==> config.mk <==
export PLATFORM = asap7
export DESIGN_NAME = operand_collector
export DESIGN_NICKNAME = d
export VERILOG_FILES = /design/src/rtl/pkg_opengpu.sv /design/src/rtl/operand_collector.sv
export SDC_FILE = /design/constraint.sdc
export NUM_CORES = 1
export LEC_CHECK = 0
export ABC_AREA = 1
export BUFFER_PORTS_ARGS = -buffer_cell BUFx2_ASAP7_75t_R
export CAP_MARGIN = 20
export CELL_PAD_IN_SITES_DETAIL_PLACEMENT = 0
export CELL_PAD_IN_SITES_GLOBAL_PLACEMENT = 1
export CORE_MARGIN = 1.2
export CORE_UTILIZATION = 41
export CORNER = TC
export CTS_CLUSTER_SIZE = 28
export DETAILED_ROUTE_END_ITERATION = 16
export PLACE_DENSITY_LB_ADDON = 0.1
export SKIP_LAST_GASP = 1
export SYNTH_ARGS = -nofsm -noshare
export SYNTH_HDL_FRONTEND = slang
export SYNTH_SLANG_ARGS = --single-unit
==> constraint.sdc <==
# times in ps, capacitances in fF
create_clock -name clk -period 320 [get_ports clk]
set_input_delay 0 -clock clk [delete_from_list [all_inputs] [get_ports clk]]
set_output_delay 0 -clock clk [all_outputs]
set_load 10 [all_outputs]
==> src/rtl/pkg_opengpu.sv <==
// Shared types and helpers for the scalar issue/operand path.
// Register-file banking: bank is the index LSB, row is the rest.
package pkg_opengpu;

  localparam int XLEN          = 32;
  localparam int REG_IDX_WIDTH = 5;
  localparam int RF_BANKS      = 2;
  localparam int RF_ROW_WIDTH  = 4;

  typedef enum logic [3:0] {
    ALU_NOP, ALU_ADD, ALU_SUB, ALU_AND,
    ALU_OR,  ALU_XOR, ALU_SLL, ALU_SRL,
    ALU_SRA, ALU_SLT, ALU_SLTU
  } alu_op_t;

  typedef enum logic [2:0] {
    OC_IDLE, OC_READ, OC_READ2, OC_WAIT, OC_VALID
  } oc_state_t;

  function automatic logic rf_bank_of(
    input logic [REG_IDX_WIDTH-1:0] idx
  );
    return (idx & REG_IDX_WIDTH'(1)) != '0;
  endfunction

  function automatic logic [RF_ROW_WIDTH-1:0] rf_row_of(
    input logic [REG_IDX_WIDTH-1:0] idx
  );
    return RF_ROW_WIDTH'(idx >> 1);
  endfunction

endpackage

==> src/rtl/operand_collector.sv <==
// Operand collect stage: reads rs1/rs2 from a two-bank RF,
// serialising same-bank reads, then hands off to execute.
module operand_collector
  import pkg_opengpu::*;
#(
  parameter int DATA_WIDTH = XLEN,
  parameter int CNT_WIDTH  = 16
) (
  input  logic                          clk,
  input  logic                          rst,
  input  logic                          flush,
  input  logic                          issue_valid,
  output logic                          issue_ready,
  input  alu_op_t                       issue_alu_op,
  input  logic [REG_IDX_WIDTH-1:0]      issue_rs1,
  input  logic [REG_IDX_WIDTH-1:0]      issue_rs2,
  input  logic [REG_IDX_WIDTH-1:0]      issue_rd,
  input  logic                          issue_use_imm,
  input  logic [DATA_WIDTH-1:0]         issue_imm,
  output logic [RF_BANKS-1:0]           rf_rd_en,
  output logic [RF_BANKS-1:0][RF_ROW_WIDTH-1:0] rf_rd_addr,
  input  logic [RF_BANKS-1:0][DATA_WIDTH-1:0]   rf_rd_data,
  output logic                          ex_valid,
  input  logic                          ex_ready,
  output logic [DATA_WIDTH-1:0]         ex_operand_a,
  output logic [DATA_WIDTH-1:0]         ex_operand_b,
  output alu_op_t                       ex_alu_op,
  output logic [REG_IDX_WIDTH-1:0]      ex_rd,
  output logic [CNT_WIDTH-1:0]          conflict_cnt
);

  oc_state_t                  state_q, state_d;
  logic [REG_IDX_WIDTH-1:0]   rs1_q, rs1_d;
  logic [REG_IDX_WIDTH-1:0]   rs2_q, rs2_d;
  logic [REG_IDX_WIDTH-1:0]   rd_q, rd_d;
  logic                       use_imm_q, use_imm_d;
  alu_op_t                    alu_op_q, alu_op_d;
  logic [DATA_WIDTH-1:0]      opa_q, opa_d;
  logic [DATA_WIDTH-1:0]      opb_q, opb_d;
  logic [CNT_WIDTH-1:0]       conflict_cnt_q, conflict_cnt_d;

  logic need1, need2, same, cfl, b1, b2;
  logic i_need1, i_need2, i_same, i_cfl, i_any;
  logic accept;

  // Read plan of the held instruction
  assign need1 = rs1_q != '0;
  assign same  = !use_imm_q && (rs1_q == rs2_q);
  assign need2 = !use_imm_q && (rs2_q != '0) && !same;
  assign b1    = rf_bank_of(rs1_q);
  assign b2    = rf_bank_of(rs2_q);
  assign cfl   = need1 && need2 && (b1 == b2);

  // Read plan of the incoming instruction
  assign i_need1 = issue_rs1 != '0;
  assign i_same  = !issue_use_imm && (issue_rs1 == issue_rs2);
  assign i_need2 = !issue_use_imm && (issue_rs2 != '0) && !i_same;
  assign i_cfl   = i_need1 && i_need2 &&
                   (rf_bank_of(issue_rs1) == rf_bank_of(issue_rs2));
  assign i_any   = i_need1 || i_need2;

  always_comb begin
    state_d        = state_q;
    rs1_d          = rs1_q;
    rs2_d          = rs2_q;
    rd_d           = rd_q;
    use_imm_d      = use_imm_q;
    alu_op_d       = alu_op_q;
    opa_d          = opa_q;
    opb_d          = opb_q;
    conflict_cnt_d = conflict_cnt_q;
    issue_ready    = 1'b0;
    ex_valid       = 1'b0;
    rf_rd_en       = '0;
    rf_rd_addr     = '0;
    accept         = 1'b0;

    unique case (state_q)
      OC_IDLE: issue_ready = 1'b1;
      OC_READ: begin
        if (need1) begin
          rf_rd_en[b1]   = 1'b1;
          rf_rd_addr[b1] = rf_row_of(rs1_q);
        end
        if (need2 && !cfl) begin
          rf_rd_en[b2]   = 1'b1;
          rf_rd_addr[b2] = rf_row_of(rs2_q);
        end
        state_d = cfl ? OC_READ2 : OC_WAIT;
      end
      OC_READ2: begin
        opa_d          = rf_rd_data[b1];
        rf_rd_en[b2]   = 1'b1;
        rf_rd_addr[b2] = rf_row_of(rs2_q);
        state_d        = OC_WAIT;
      end
      OC_WAIT: begin
        if (cfl) begin
          opb_d = rf_rd_data[b2];
        end else begin
          if (need1) opa_d = rf_rd_data[b1];
          if (need1 && same) opb_d = rf_rd_data[b1];
          if (need2) opb_d = rf_rd_data[b2];
        end
        state_d = OC_VALID;
      end
      OC_VALID: begin
        ex_valid    = 1'b1;
        issue_ready = ex_ready;
        if (ex_ready) state_d = OC_IDLE;
      end
      default: state_d = OC_IDLE;
    endcase

    if (flush) begin
      issue_ready = 1'b0;
      state_d     = OC_IDLE;
    end
    if (rst) issue_ready = 1'b0;

    accept = issue_valid && issue_ready;
    if (accept) begin
      rs1_d     = issue_rs1;
      rs2_d     = issue_rs2;
      rd_d      = issue_rd;
      use_imm_d = issue_use_imm;
      alu_op_d  = issue_alu_op;
      opa_d     = '0;
      opb_d     = issue_use_imm ? issue_imm : '0;
      state_d   = i_any ? OC_READ : OC_VALID;
      if (i_cfl && conflict_cnt_q != {CNT_WIDTH{1'b1}})
        conflict_cnt_d = conflict_cnt_q + CNT_WIDTH'(1);
    end
  end

  always_ff @(posedge clk) begin
    if (rst) begin
      state_q        <= OC_IDLE;
      rs1_q          <= '0;
      rs2_q          <= '0;
      rd_q           <= '0;
      use_imm_q      <= 1'b0;
      alu_op_q       <= ALU_NOP;
      opa_q          <= '0;
      opb_q          <= '0;
      conflict_cnt_q <= '0;
    end else begin
      state_q        <= state_d;
      rs1_q          <= rs1_d;
      rs2_q          <= rs2_d;
      rd_q           <= rd_d;
      use_imm_q      <= use_imm_d;
      alu_op_q       <= alu_op_d;
      opa_q          <= opa_d;
      opb_q          <= opb_d;
      conflict_cnt_q <= conflict_cnt_d;
    end
  end

  assign ex_operand_a = opa_q;
  assign ex_operand_b = opb_q;
  assign ex_alu_op    = alu_op_q;
  assign ex_rd        = rd_q;
  assign conflict_cnt = conflict_cnt_q;

endmodule

# Word-level counts from Yosys, hierarchy flattened
# Cells that the tools add are included.
dict set report word_totals {
  ff_bits 103
  in_bits 121
}
dict set report classes {
  bitwise_logic 3
  n_reduce_logical 35
  n_eq_ne 13
  n_lt_le_gt_ge 4
  n_mux 40
  add_sub_neg 1
}
# operator n
set op_table {}
lappend op_table {{two-way mux 32 bit} 12}
lappend op_table {{case mux 32 bit (2 select lines)} 1}
lappend op_table {{two-way mux 8 bit} 3}
lappend op_table {{nonzero test 5 bit} 4}
lappend op_table {{adder 16 x 1 -> 16 bit (second input constant)} 1}
lappend op_table {{bitwise AND 8 bit} 2}
lappend op_table {{logical AND 1 bit} 16}
lappend op_table {{inequality test 16 bit (second input constant)} 1}
lappend op_table {{case mux 8 bit (2 select lines)} 1}
lappend op_table {{case mux 3 bit (5 select lines)} 1}
lappend op_table {{two-way mux 3 bit} 4}
lappend op_table {{== test 5 bit} 2}
lappend op_table {{bitwise mux 8 bit} 1}
lappend op_table {{demux 4 bit (select 1 bit)} 2}
lappend op_table {{two-way mux 4 bit} 2}
lappend op_table {{== test 3 x 2 -> 1 bit (second input constant)} 2}
lappend op_table {{two-way mux 1 bit} 6}
lappend op_table {{two-way mux 2 bit} 3}
lappend op_table {{AND reduction 2 bit} 3}
lappend op_table {{logical NOT 1 bit} 5}
lappend op_table {{less-than comparator 1 x 2 -> 1 bit (second input constant)} 2}
lappend op_table {{inequality test 2 bit (second input constant)} 2}
lappend op_table {{inequality test 4 bit (second input constant)} 1}
lappend op_table {{case mux 2 bit (2 select lines)} 1}
lappend op_table {{14 further kinds} 18}

# Longest topological paths before layout
# Gate-level depths: netlist of run 1.
dict set report logic_depth {
  ltp_word 10
  depth_mapped 11
  ltp_nobuf 10
}

# Worst setup path before layout of run 1
# No wires, ideal clock.
dict set report synth_timing {
  path_type {register to register}
  from {register conflict_cnt_q[10] (netlist: conflict_cnt[10])}
  to {register conflict_cnt_q[10] (netlist: conflict_cnt[10])}
  setup_ps 21.5
  setup_slack_ps 7.2
  t_required_ps 298.5
  path_buffers 1
  synth_period_minus_slack_ps 312.8
  arrival_ps 291.4
  stages_incl_launch_ff 9
  cell_sequence {DFFHQNx1 > INVx1 > AND3x1 > NAND3x1 > NOR2x1 > NAND2x2 > BUFx3 > NAND3x1 > AOI21x1}
}
dict set report synth_between {
  elab_chain_len 3
}
# element line
set synth_lines {}
lappend synth_lines {{from (decl)} operand_collector.sv:40} ;# logic [CNT_WIDTH-1:0] conflict_cnt_q, conflict_cnt_d;
lappend synth_lines {{from (signal assigned)} operand_collector.sv:156} ;# conflict_cnt_q <= conflict_cnt_d;
lappend synth_lines {{parallel branches: the longest is 3 deep, another holds adder 16 x 1 -> 16 bit} --}
# Parallel ways; which one is timed is not known.
# A chain may end at the register's enable or synchronous reset.

# Worst setup path in the final report of run 1
dict set report layout_timing {
  from {register rs1_q[0]}
  to {register opa_q[3] (netlist: ex_operand_a[3])}
}
dict set report layout_between {
  elab_chain_len 8
}
# element line
set layout_lines {}
lappend layout_lines {{from (decl)} operand_collector.sv:33} ;# logic [REG_IDX_WIDTH-1:0] rs1_q, rs1_d;
lappend layout_lines {{from (signal assigned)} operand_collector.sv:149} ;# rs1_q <= rs1_d;
lappend layout_lines {{== test 5 bit} operand_collector.sv:48} ;# assign same = !use_imm_q && (rs1_q == rs2_q);
lappend layout_lines {{logical AND 1 bit} operand_collector.sv:48}
lappend layout_lines {{logical NOT 1 bit} operand_collector.sv:49} ;# assign need2 = !use_imm_q && (rs2_q != '0) && !same;
lappend layout_lines {{logical AND 1 bit} operand_collector.sv:49}
lappend layout_lines {{logical AND 1 bit (2 in a row)} operand_collector.sv:52} ;# assign cfl = need1 && need2 && (b1 == b2);
lappend layout_lines {{inequality test 2 bit (no source line)} --}
lappend layout_lines {{AND reduction 3 bit (no source line)} --}
lappend layout_lines {{to (signal assigned)} operand_collector.sv:154} ;# opa_q <= opa_d;
lappend layout_lines {{to (decl)} operand_collector.sv:38} ;# logic [DATA_WIDTH-1:0] opa_q, opa_d;
# Parallel ways exist; a longest one is shown, timed or not. The select of a mux whose other input is x is not followed.

==> results of run 1 <==
[routing by layer]
| metal | track usage [%] | vias up | wire, um | part of all wire [%] |
|---|---|---|---|---|
| M2 | 24.41 | 5460 | 1338 | 42 |
| M4 | 2.190 | 139 | 194 | 6.1 |
| M1 | - | 4112 | - | - |
| M5 | 3.857 | 0 | 165 | 5.2 |
| M3 | 20.38 | 454 | 1470 | 46 |
| M6 | 0 | 0 | 0 | 0 |
| M7 | 0 | - | 0 | 0 |
[path summary, 6_finish.rpt]
kind	startpoint	endpoint	slack, ps	cells past startpoint
hold / removal	rf_rd_data[21]	ex_operand_a[21]	2	6
hold reg to reg	ex_operand_b[24]	ex_operand_b[24]	65	2
setup / recovery	rs1_q[0]	ex_operand_a[3]	-28	12
setup reg to reg	rs1_q[0]	ex_operand_a[3]	-28	12
[worst min-delay path, delay by kind of cell]
kind	cells	cell delay [ps]
buffers and inverters	2	33
AOI/OAI and AO/OA	1	7
and+or+nand+nor	3	47
[power groups by stage]
stage          Combinational (mW)  Sequential (mW)  Clock [mW]
2_1_floorplan               0.301            0.429           0
3_3_place_gp                0.373            0.430           0
3_5_place_dp                0.373            0.430           0
4_1_cts                     0.459            0.412       0.238
5_1_grt                     0.488            0.413       0.249
6_report                    0.467            0.412       0.236
[registers in the layout (all words and copies together) (netlist names), 3 cells and up]
register,flops
ex_operand_a,32
ex_operand_b,32
rs1_q,5
ex_rd,5
state_q,3
conflict_cnt,16
rs2_q,5
ex_alu_op,4
[cells in the mapped netlist, drive strengths merged]
master	instances	area [um2]
OAI22	1	0.1458
DFFHQN	103	30.03
NAND2	44	4.082
XNOR2	6	0.9769
INV	144	6.401
BUF	67	5.088
AO32	1	0.1166
XOR2	14	2.245
AO21	65	5.686
NOR2	104	9.390
AOI22	1	0.1458
NOR3	12	1.925
NAND3	18	2.887
AND2	133	11.63
OAI21	92	10.73
OA21	70	7.144
AOI21	86	10.03
OR3	6	0.5249
OA211	9	1.050
AO22	1	0.1312
AND3	7	0.6124
[placed cells by master, fill, tap and decap left out, types with 17 or more instances in the layout]
| cell type | count |
|---|---|
| BUFx6f | 22 |
| BUFx3 | 35 |
| OAI21x1 | 92 |
| NOR2x1 | 99 |
| AO21x1 | 65 |
| INVx1 | 135 |
| OA21x2 | 70 |
| BUFx2 | 484 |
| AOI21x1 | 86 |
| AND2x2 | 127 |
| NAND2x1 | 40 |
| DFFHQNx1 | 101 |
| NAND3x1 | 17 |
[final cells by class]
type,instances,area (um2),area share (%)
Multi-Input combinational cell,670,70.09,45.01
Timing Repair Buffer,551,43.78,28.12
Sequential cell,103,30.06,19.31
Inverter,144,6.444,4.139
Tap cell,120,3.499,2.247
Clock buffer,12,1.545,0.9925
Clock inverter,3,0.2916,0.1873
[per-stage QoR]
| stage | utilization, % | cells | hold slack (ps) |
|---|---|---|---|
| after detailed placement | 48.76 | 1293 | 33.72 |
| after CTS | 57.87 | 1589 | 0.1105 |
| after global routing | 58.75 | 1603 | 0.04867 |
| after floorplan | - | 984 | 10.42 |
| final | 58.75 | 1603 | 1.691 |
| after global placement | 48.76 | 1293 | 33.66 |
[kinds of logic after synthesis]
logic type             count (synthesis)  synth area share, %
flip-flops                           103                27.06
AND/OR/NAND/NOR                      324                27.98
AO/OA/AOI/OAI                        326                31.70
buffers and inverters                211                10.35
XOR/XNOR                              20                2.903
[repair_timing]
item | 4_1_cts | 5_1_grt
hold buffers | 263 | 9
pin swaps | 3 | 0
setup buffers | 12 | 2
endpoints found under the hold margin | 89 | 9
resized for setup | 47 | 26
cloned | 6 | 4
endpoints found under the setup margin | 10 | 75
==> flow_metrics.tcl, run 1 <==
set metrics [dict create \
    areaGrowthSynthToFinish_pct 40.30 \
    p_sw_mw 0.4049 \
    skew_ps 5.811 \
    synthCells 984 \
    finalHoldViolCount 0 \
    p_seq_share_pct 36.9 \
    synth_nets 1105 \
    dr.pass1.iters 3 \
    syn_area_um2 111.0 \
    crit_slowest_cell "DFFHQNx1" \
    io-pin-count 222 \
    slew_violations 0 \
    worst_slack_ps -28.42 \
    cts_buffers 9 \
    swShare_pct 36.29 \
    violations "negative setup slack" \
    comb_power_share_pct 41.9 \
    synth_cell_types 27 \
    rsz0062_at_grt "true" \
    leakage_nw 153.9 \
    critical_path.cell_chain "BUFx3 -> XNOR2x2 -> NAND3x1 -> OAI21x1 -> INVx2 -> BUFx6f -> BUFx6f -> AOI21x1 -> BUFx6f -> BUFx10 -> AND2x2 -> NOR2x1" \
    max_cap_viol_count 0 \
    die_w_um 18.85 \
    final.min_clock_period_ps 348.4 \
    p_clk_share_pct 21.2 \
    vias 10170 \
    final-setup-viol-count 66 \
    cts_tree "done" \
    ys_warn_count 1 \
    rows 60 \
    start_util_pct 41.87 \
    p_per_area_nw_per_um2 7167 \
    htreeDepth 3 \
    grt_pass1_vias 9802 \
    synth_seq_cells 103 \
    path_delay_family "buffers and inverters" \
    crit_path_max_fanout 11 \
    drc 0 \
    fin_nets 1600 \
    port_buffers 221 \
    fp.dieH_um 18.85 \
    power_mw 1.116 \
    clock_sinks 103 \
    cp.arrival_ps 404 \
    cts_buffer_depth 2 \
    seq_area_frac_synth_pct 27.06 \
    path_clk_slew_ps 32 \
    placed_area_um2 129.3 \
    critical_path_class "flip-flop to flip-flop" \
    die_area_um2 355.4 \
    dp_hpwl_mm 2.035 \
    hp-class "input port to flip-flop" \
    n_antenna_cell 0 \
    drt_iter0_drc 117 \
    slowest_delay_ps 67 \
    min_period_over_period_pct 108.9 \
    drt-total-wl_mm 3.168 \
    setup_tns_ps -921.8 \
    gp_congestion 0.5341 \
    end_kind "flip-flop" \
    avgRoutedWirePerCell_um 1.976 \
    start_kind "flip-flop" \
    core-area_um2 265.1 \
    outcome "complete, but fails checks" \
    tightest_slew_ps 143.4 \
    grt_overflow_total 0 \
    post-route-cell-area_um2 155.7 \
    clk_latency_ps 69 \
    worst_ir_drop_vdd_v 0.002699 \
    cts_root_buffer "BUFx4" \
    slew_headroom_pct 55.20 \
    drive_gt1_share_pct 55.29 \
    grt_pass1_wl_mm 4.855 \
    routed_via_density 6.341 \
    syn_area_per_cell_um2 0.1128 \
    pre_cts_ws_ps 12.61 \
    grt_use_total_pct 10.43 \
    grt_max_degree 46 \
    intPower_mw 0.7108 \
    worst_ep_required_time_ps 375 \
    clock.fmax_ghz 2.870 \
    crit_path_frequent_cell "BUFx6f" \
    path_buf_inv 6 \
    num-fill-cells 1591 \
    ant_nets 0 \
]
(Power assumes the default switching activity.)
==> run 2: changes to the inputs <==
--- a/config.mk
+++ b/config.mk
@@ -15,7 +15,8 @@
 export CORNER = TC
 export CTS_CLUSTER_SIZE = 28
 export DETAILED_ROUTE_END_ITERATION = 16
-export PLACE_DENSITY_LB_ADDON = 0.1
+export PLACE_DENSITY_LB_ADDON = 0.08
+export SKIP_CTS_REPAIR_TIMING = 1
 export SKIP_LAST_GASP = 1
 export SYNTH_ARGS = -nofsm -noshare
 export SYNTH_HDL_FRONTEND = slang
==> flow_metrics.tcl, run 2 (synthesis gave the netlist of run 1 again) <==
set metrics [dict create \
    grt_max_degree 67 \
    max_cap_viol_count 0 \
    start_kind "flip-flop" \
    finalHoldViolCount 0 \
    grt_pass1_wl_mm 4.308 \
    setup_tns_ps -104.4 \
    grt_overflow_total 0 \
    areaGrowthSynthToFinish_pct 40.27 \
    start_util_pct 41.87 \
    cts_root_buffer "BUFx4" \
    htreeDepth 3 \
    gp_congestion 0.5259 \
    worst_ep_required_time_ps 320 \
    num-fill-cells 1612 \
    drt_iter0_drc 100 \
    crit_path_max_fanout 4 \
    mostFrequentLayoutCells "BUFx2, INVx1, AND2x2" \
    die_w_um 18.85 \
    drive_gt1_share_pct 55.97 \
    port_buffers 221 \
    worst_ir_drop_vdd_v 0.003061 \
    violations "negative setup slack" \
    dr_wl_m4_um 231 \
    grt_pass1_vias 8096 \
    avgRoutedWirePerCell_um 1.934 \
    dr_wl_m3_mm 1.451 \
    pre_cts_ws_ps 23.80 \
    final-setup-viol-count 9 \
    slowest_delay_ps 71 \
    cp.arrival_ps 338 \
    worst_slack_ps -18.30 \
    outcome "complete, but fails checks" \
    rsz0062_at_grt "true" \
    min_period_over_period_pct 105.7 \
    fin_nets 1608 \
    slew_headroom_pct 53.73 \
    critical_path_class "flip-flop to output pin" \
    clk_latency_ps 70 \
    n_antenna_cell 0 \
    skew_ps 6.623 \
    core-area_um2 265.1 \
    cts_buffer_depth 2 \
    end_kind "output pin" \
    drc 0 \
    slew_violations 0 \
    dr.pass1.iters 4 \
    crit_slowest_cell "DFFHQNx2" \
    vias 9999 \
    path_delay_family "buffers and inverters" \
    path_buf_inv 3 \
    critical_path.cell_chain "XNOR2x2 -> NAND3x1 -> OAI21x1 -> INVx2 -> BUFx16f -> AOI22x1 -> OAI22x1 -> BUFx6f" \
    grt_use_total_pct 9.326 \
    rows 60 \
    final_util_pct 58.73 \
    io-pin-count 222 \
    path_clk_slew_ps 35 \
    clock.fmax_ghz 2.956 \
    clock_sinks 103 \
    ant_nets 0 \
    p_per_area_nw_per_um2 7184 \
    tightest_slew_ps 148.1 \
    cts_tree "done" \
    cts_buffers 9 \
    routed_via_density 6.203 \
    layout_commonest_cell "BUFx2" \
    fp.dieH_um 18.85 \
    leakage_nw 152.6 \
    wl_m2_mm 1.284 \
    dp_hpwl_mm 2.038 \
    die_area_um2 355.4 \
    hp-class "input port to flip-flop" \
    drt-total-wl_mm 3.118 \
    final.min_clock_period_ps 338.3 \
]
[run 2: power by group]
| group | switching [mW] | leakage (nW) | internal, mW |
|---|---|---|---|
| registers | 0.00909 | 23.0 | 0.403 |
| logic | 0.255 | 127 | 0.212 |
| clock network | 0.140 | 2.40 | 0.0992 |
[run 2: worst register-to-register path, stage delays in order (launching register included)]
cell and delay (ps):
DFFHQNx2 71, XNOR2x2 41, NAND3x1 19, OAI21x1 22
INVx2 25, AOI21x1 17, BUFx10 37, AND2x2 57
NOR2x1 11
[run 2: routing by layer]
layer	vias to the layer above	share of wire [%]	track usage (%)
M4	130	7.4	2.848
M5	0	4.8	4.281
M1	4128	-	-
M7	-	0	0
M3	494	47	16.76
M2	5247	41	22.02
M6	0	0	0
[run 2: path summary, 6_finish.rpt]
kind               startpoint          endpoint  slack [ps]  depth (start not counted)
max                  rs1_q[3]       rf_rd_en[0]         -18                          8
min             rf_rd_data[9]   ex_operand_a[9]         0.1                          6
max reg2reg          rs1_q[3]  ex_operand_a[15]           6                          8
min reg2reg  ex_operand_b[20]  ex_operand_b[20]          65                          2
[run 2: layout make-up]
cell class              instances  area, um2  area share [%]
well taps                     120      3.499           2.248
clock buffers                  13      1.618           1.040
repair buffers                559      43.75           28.11
clock inverters                 3     0.2770          0.1780
flip-flops and latches        103      30.11           19.34
inverters                     144      6.474           4.158
multi-input cells             670      69.94           44.93
[run 2: metrics by stage]
stage | instance area, um2 | std cells | hold WS [ps] | power, mW
floorplan | 111.0 | 984 | 10.42 | 0.7297
global placement | 129.7 | 1297 | 32.91 | 0.8024
detailed placement | 129.7 | 1297 | 32.71 | 0.8029
CTS | 131.6 | 1313 | -47.31 | 1.028
global route | 155.7 | 1612 | 0.02760 | 1.153
finish | 155.7 | 1612 | 0.09642 | 1.118
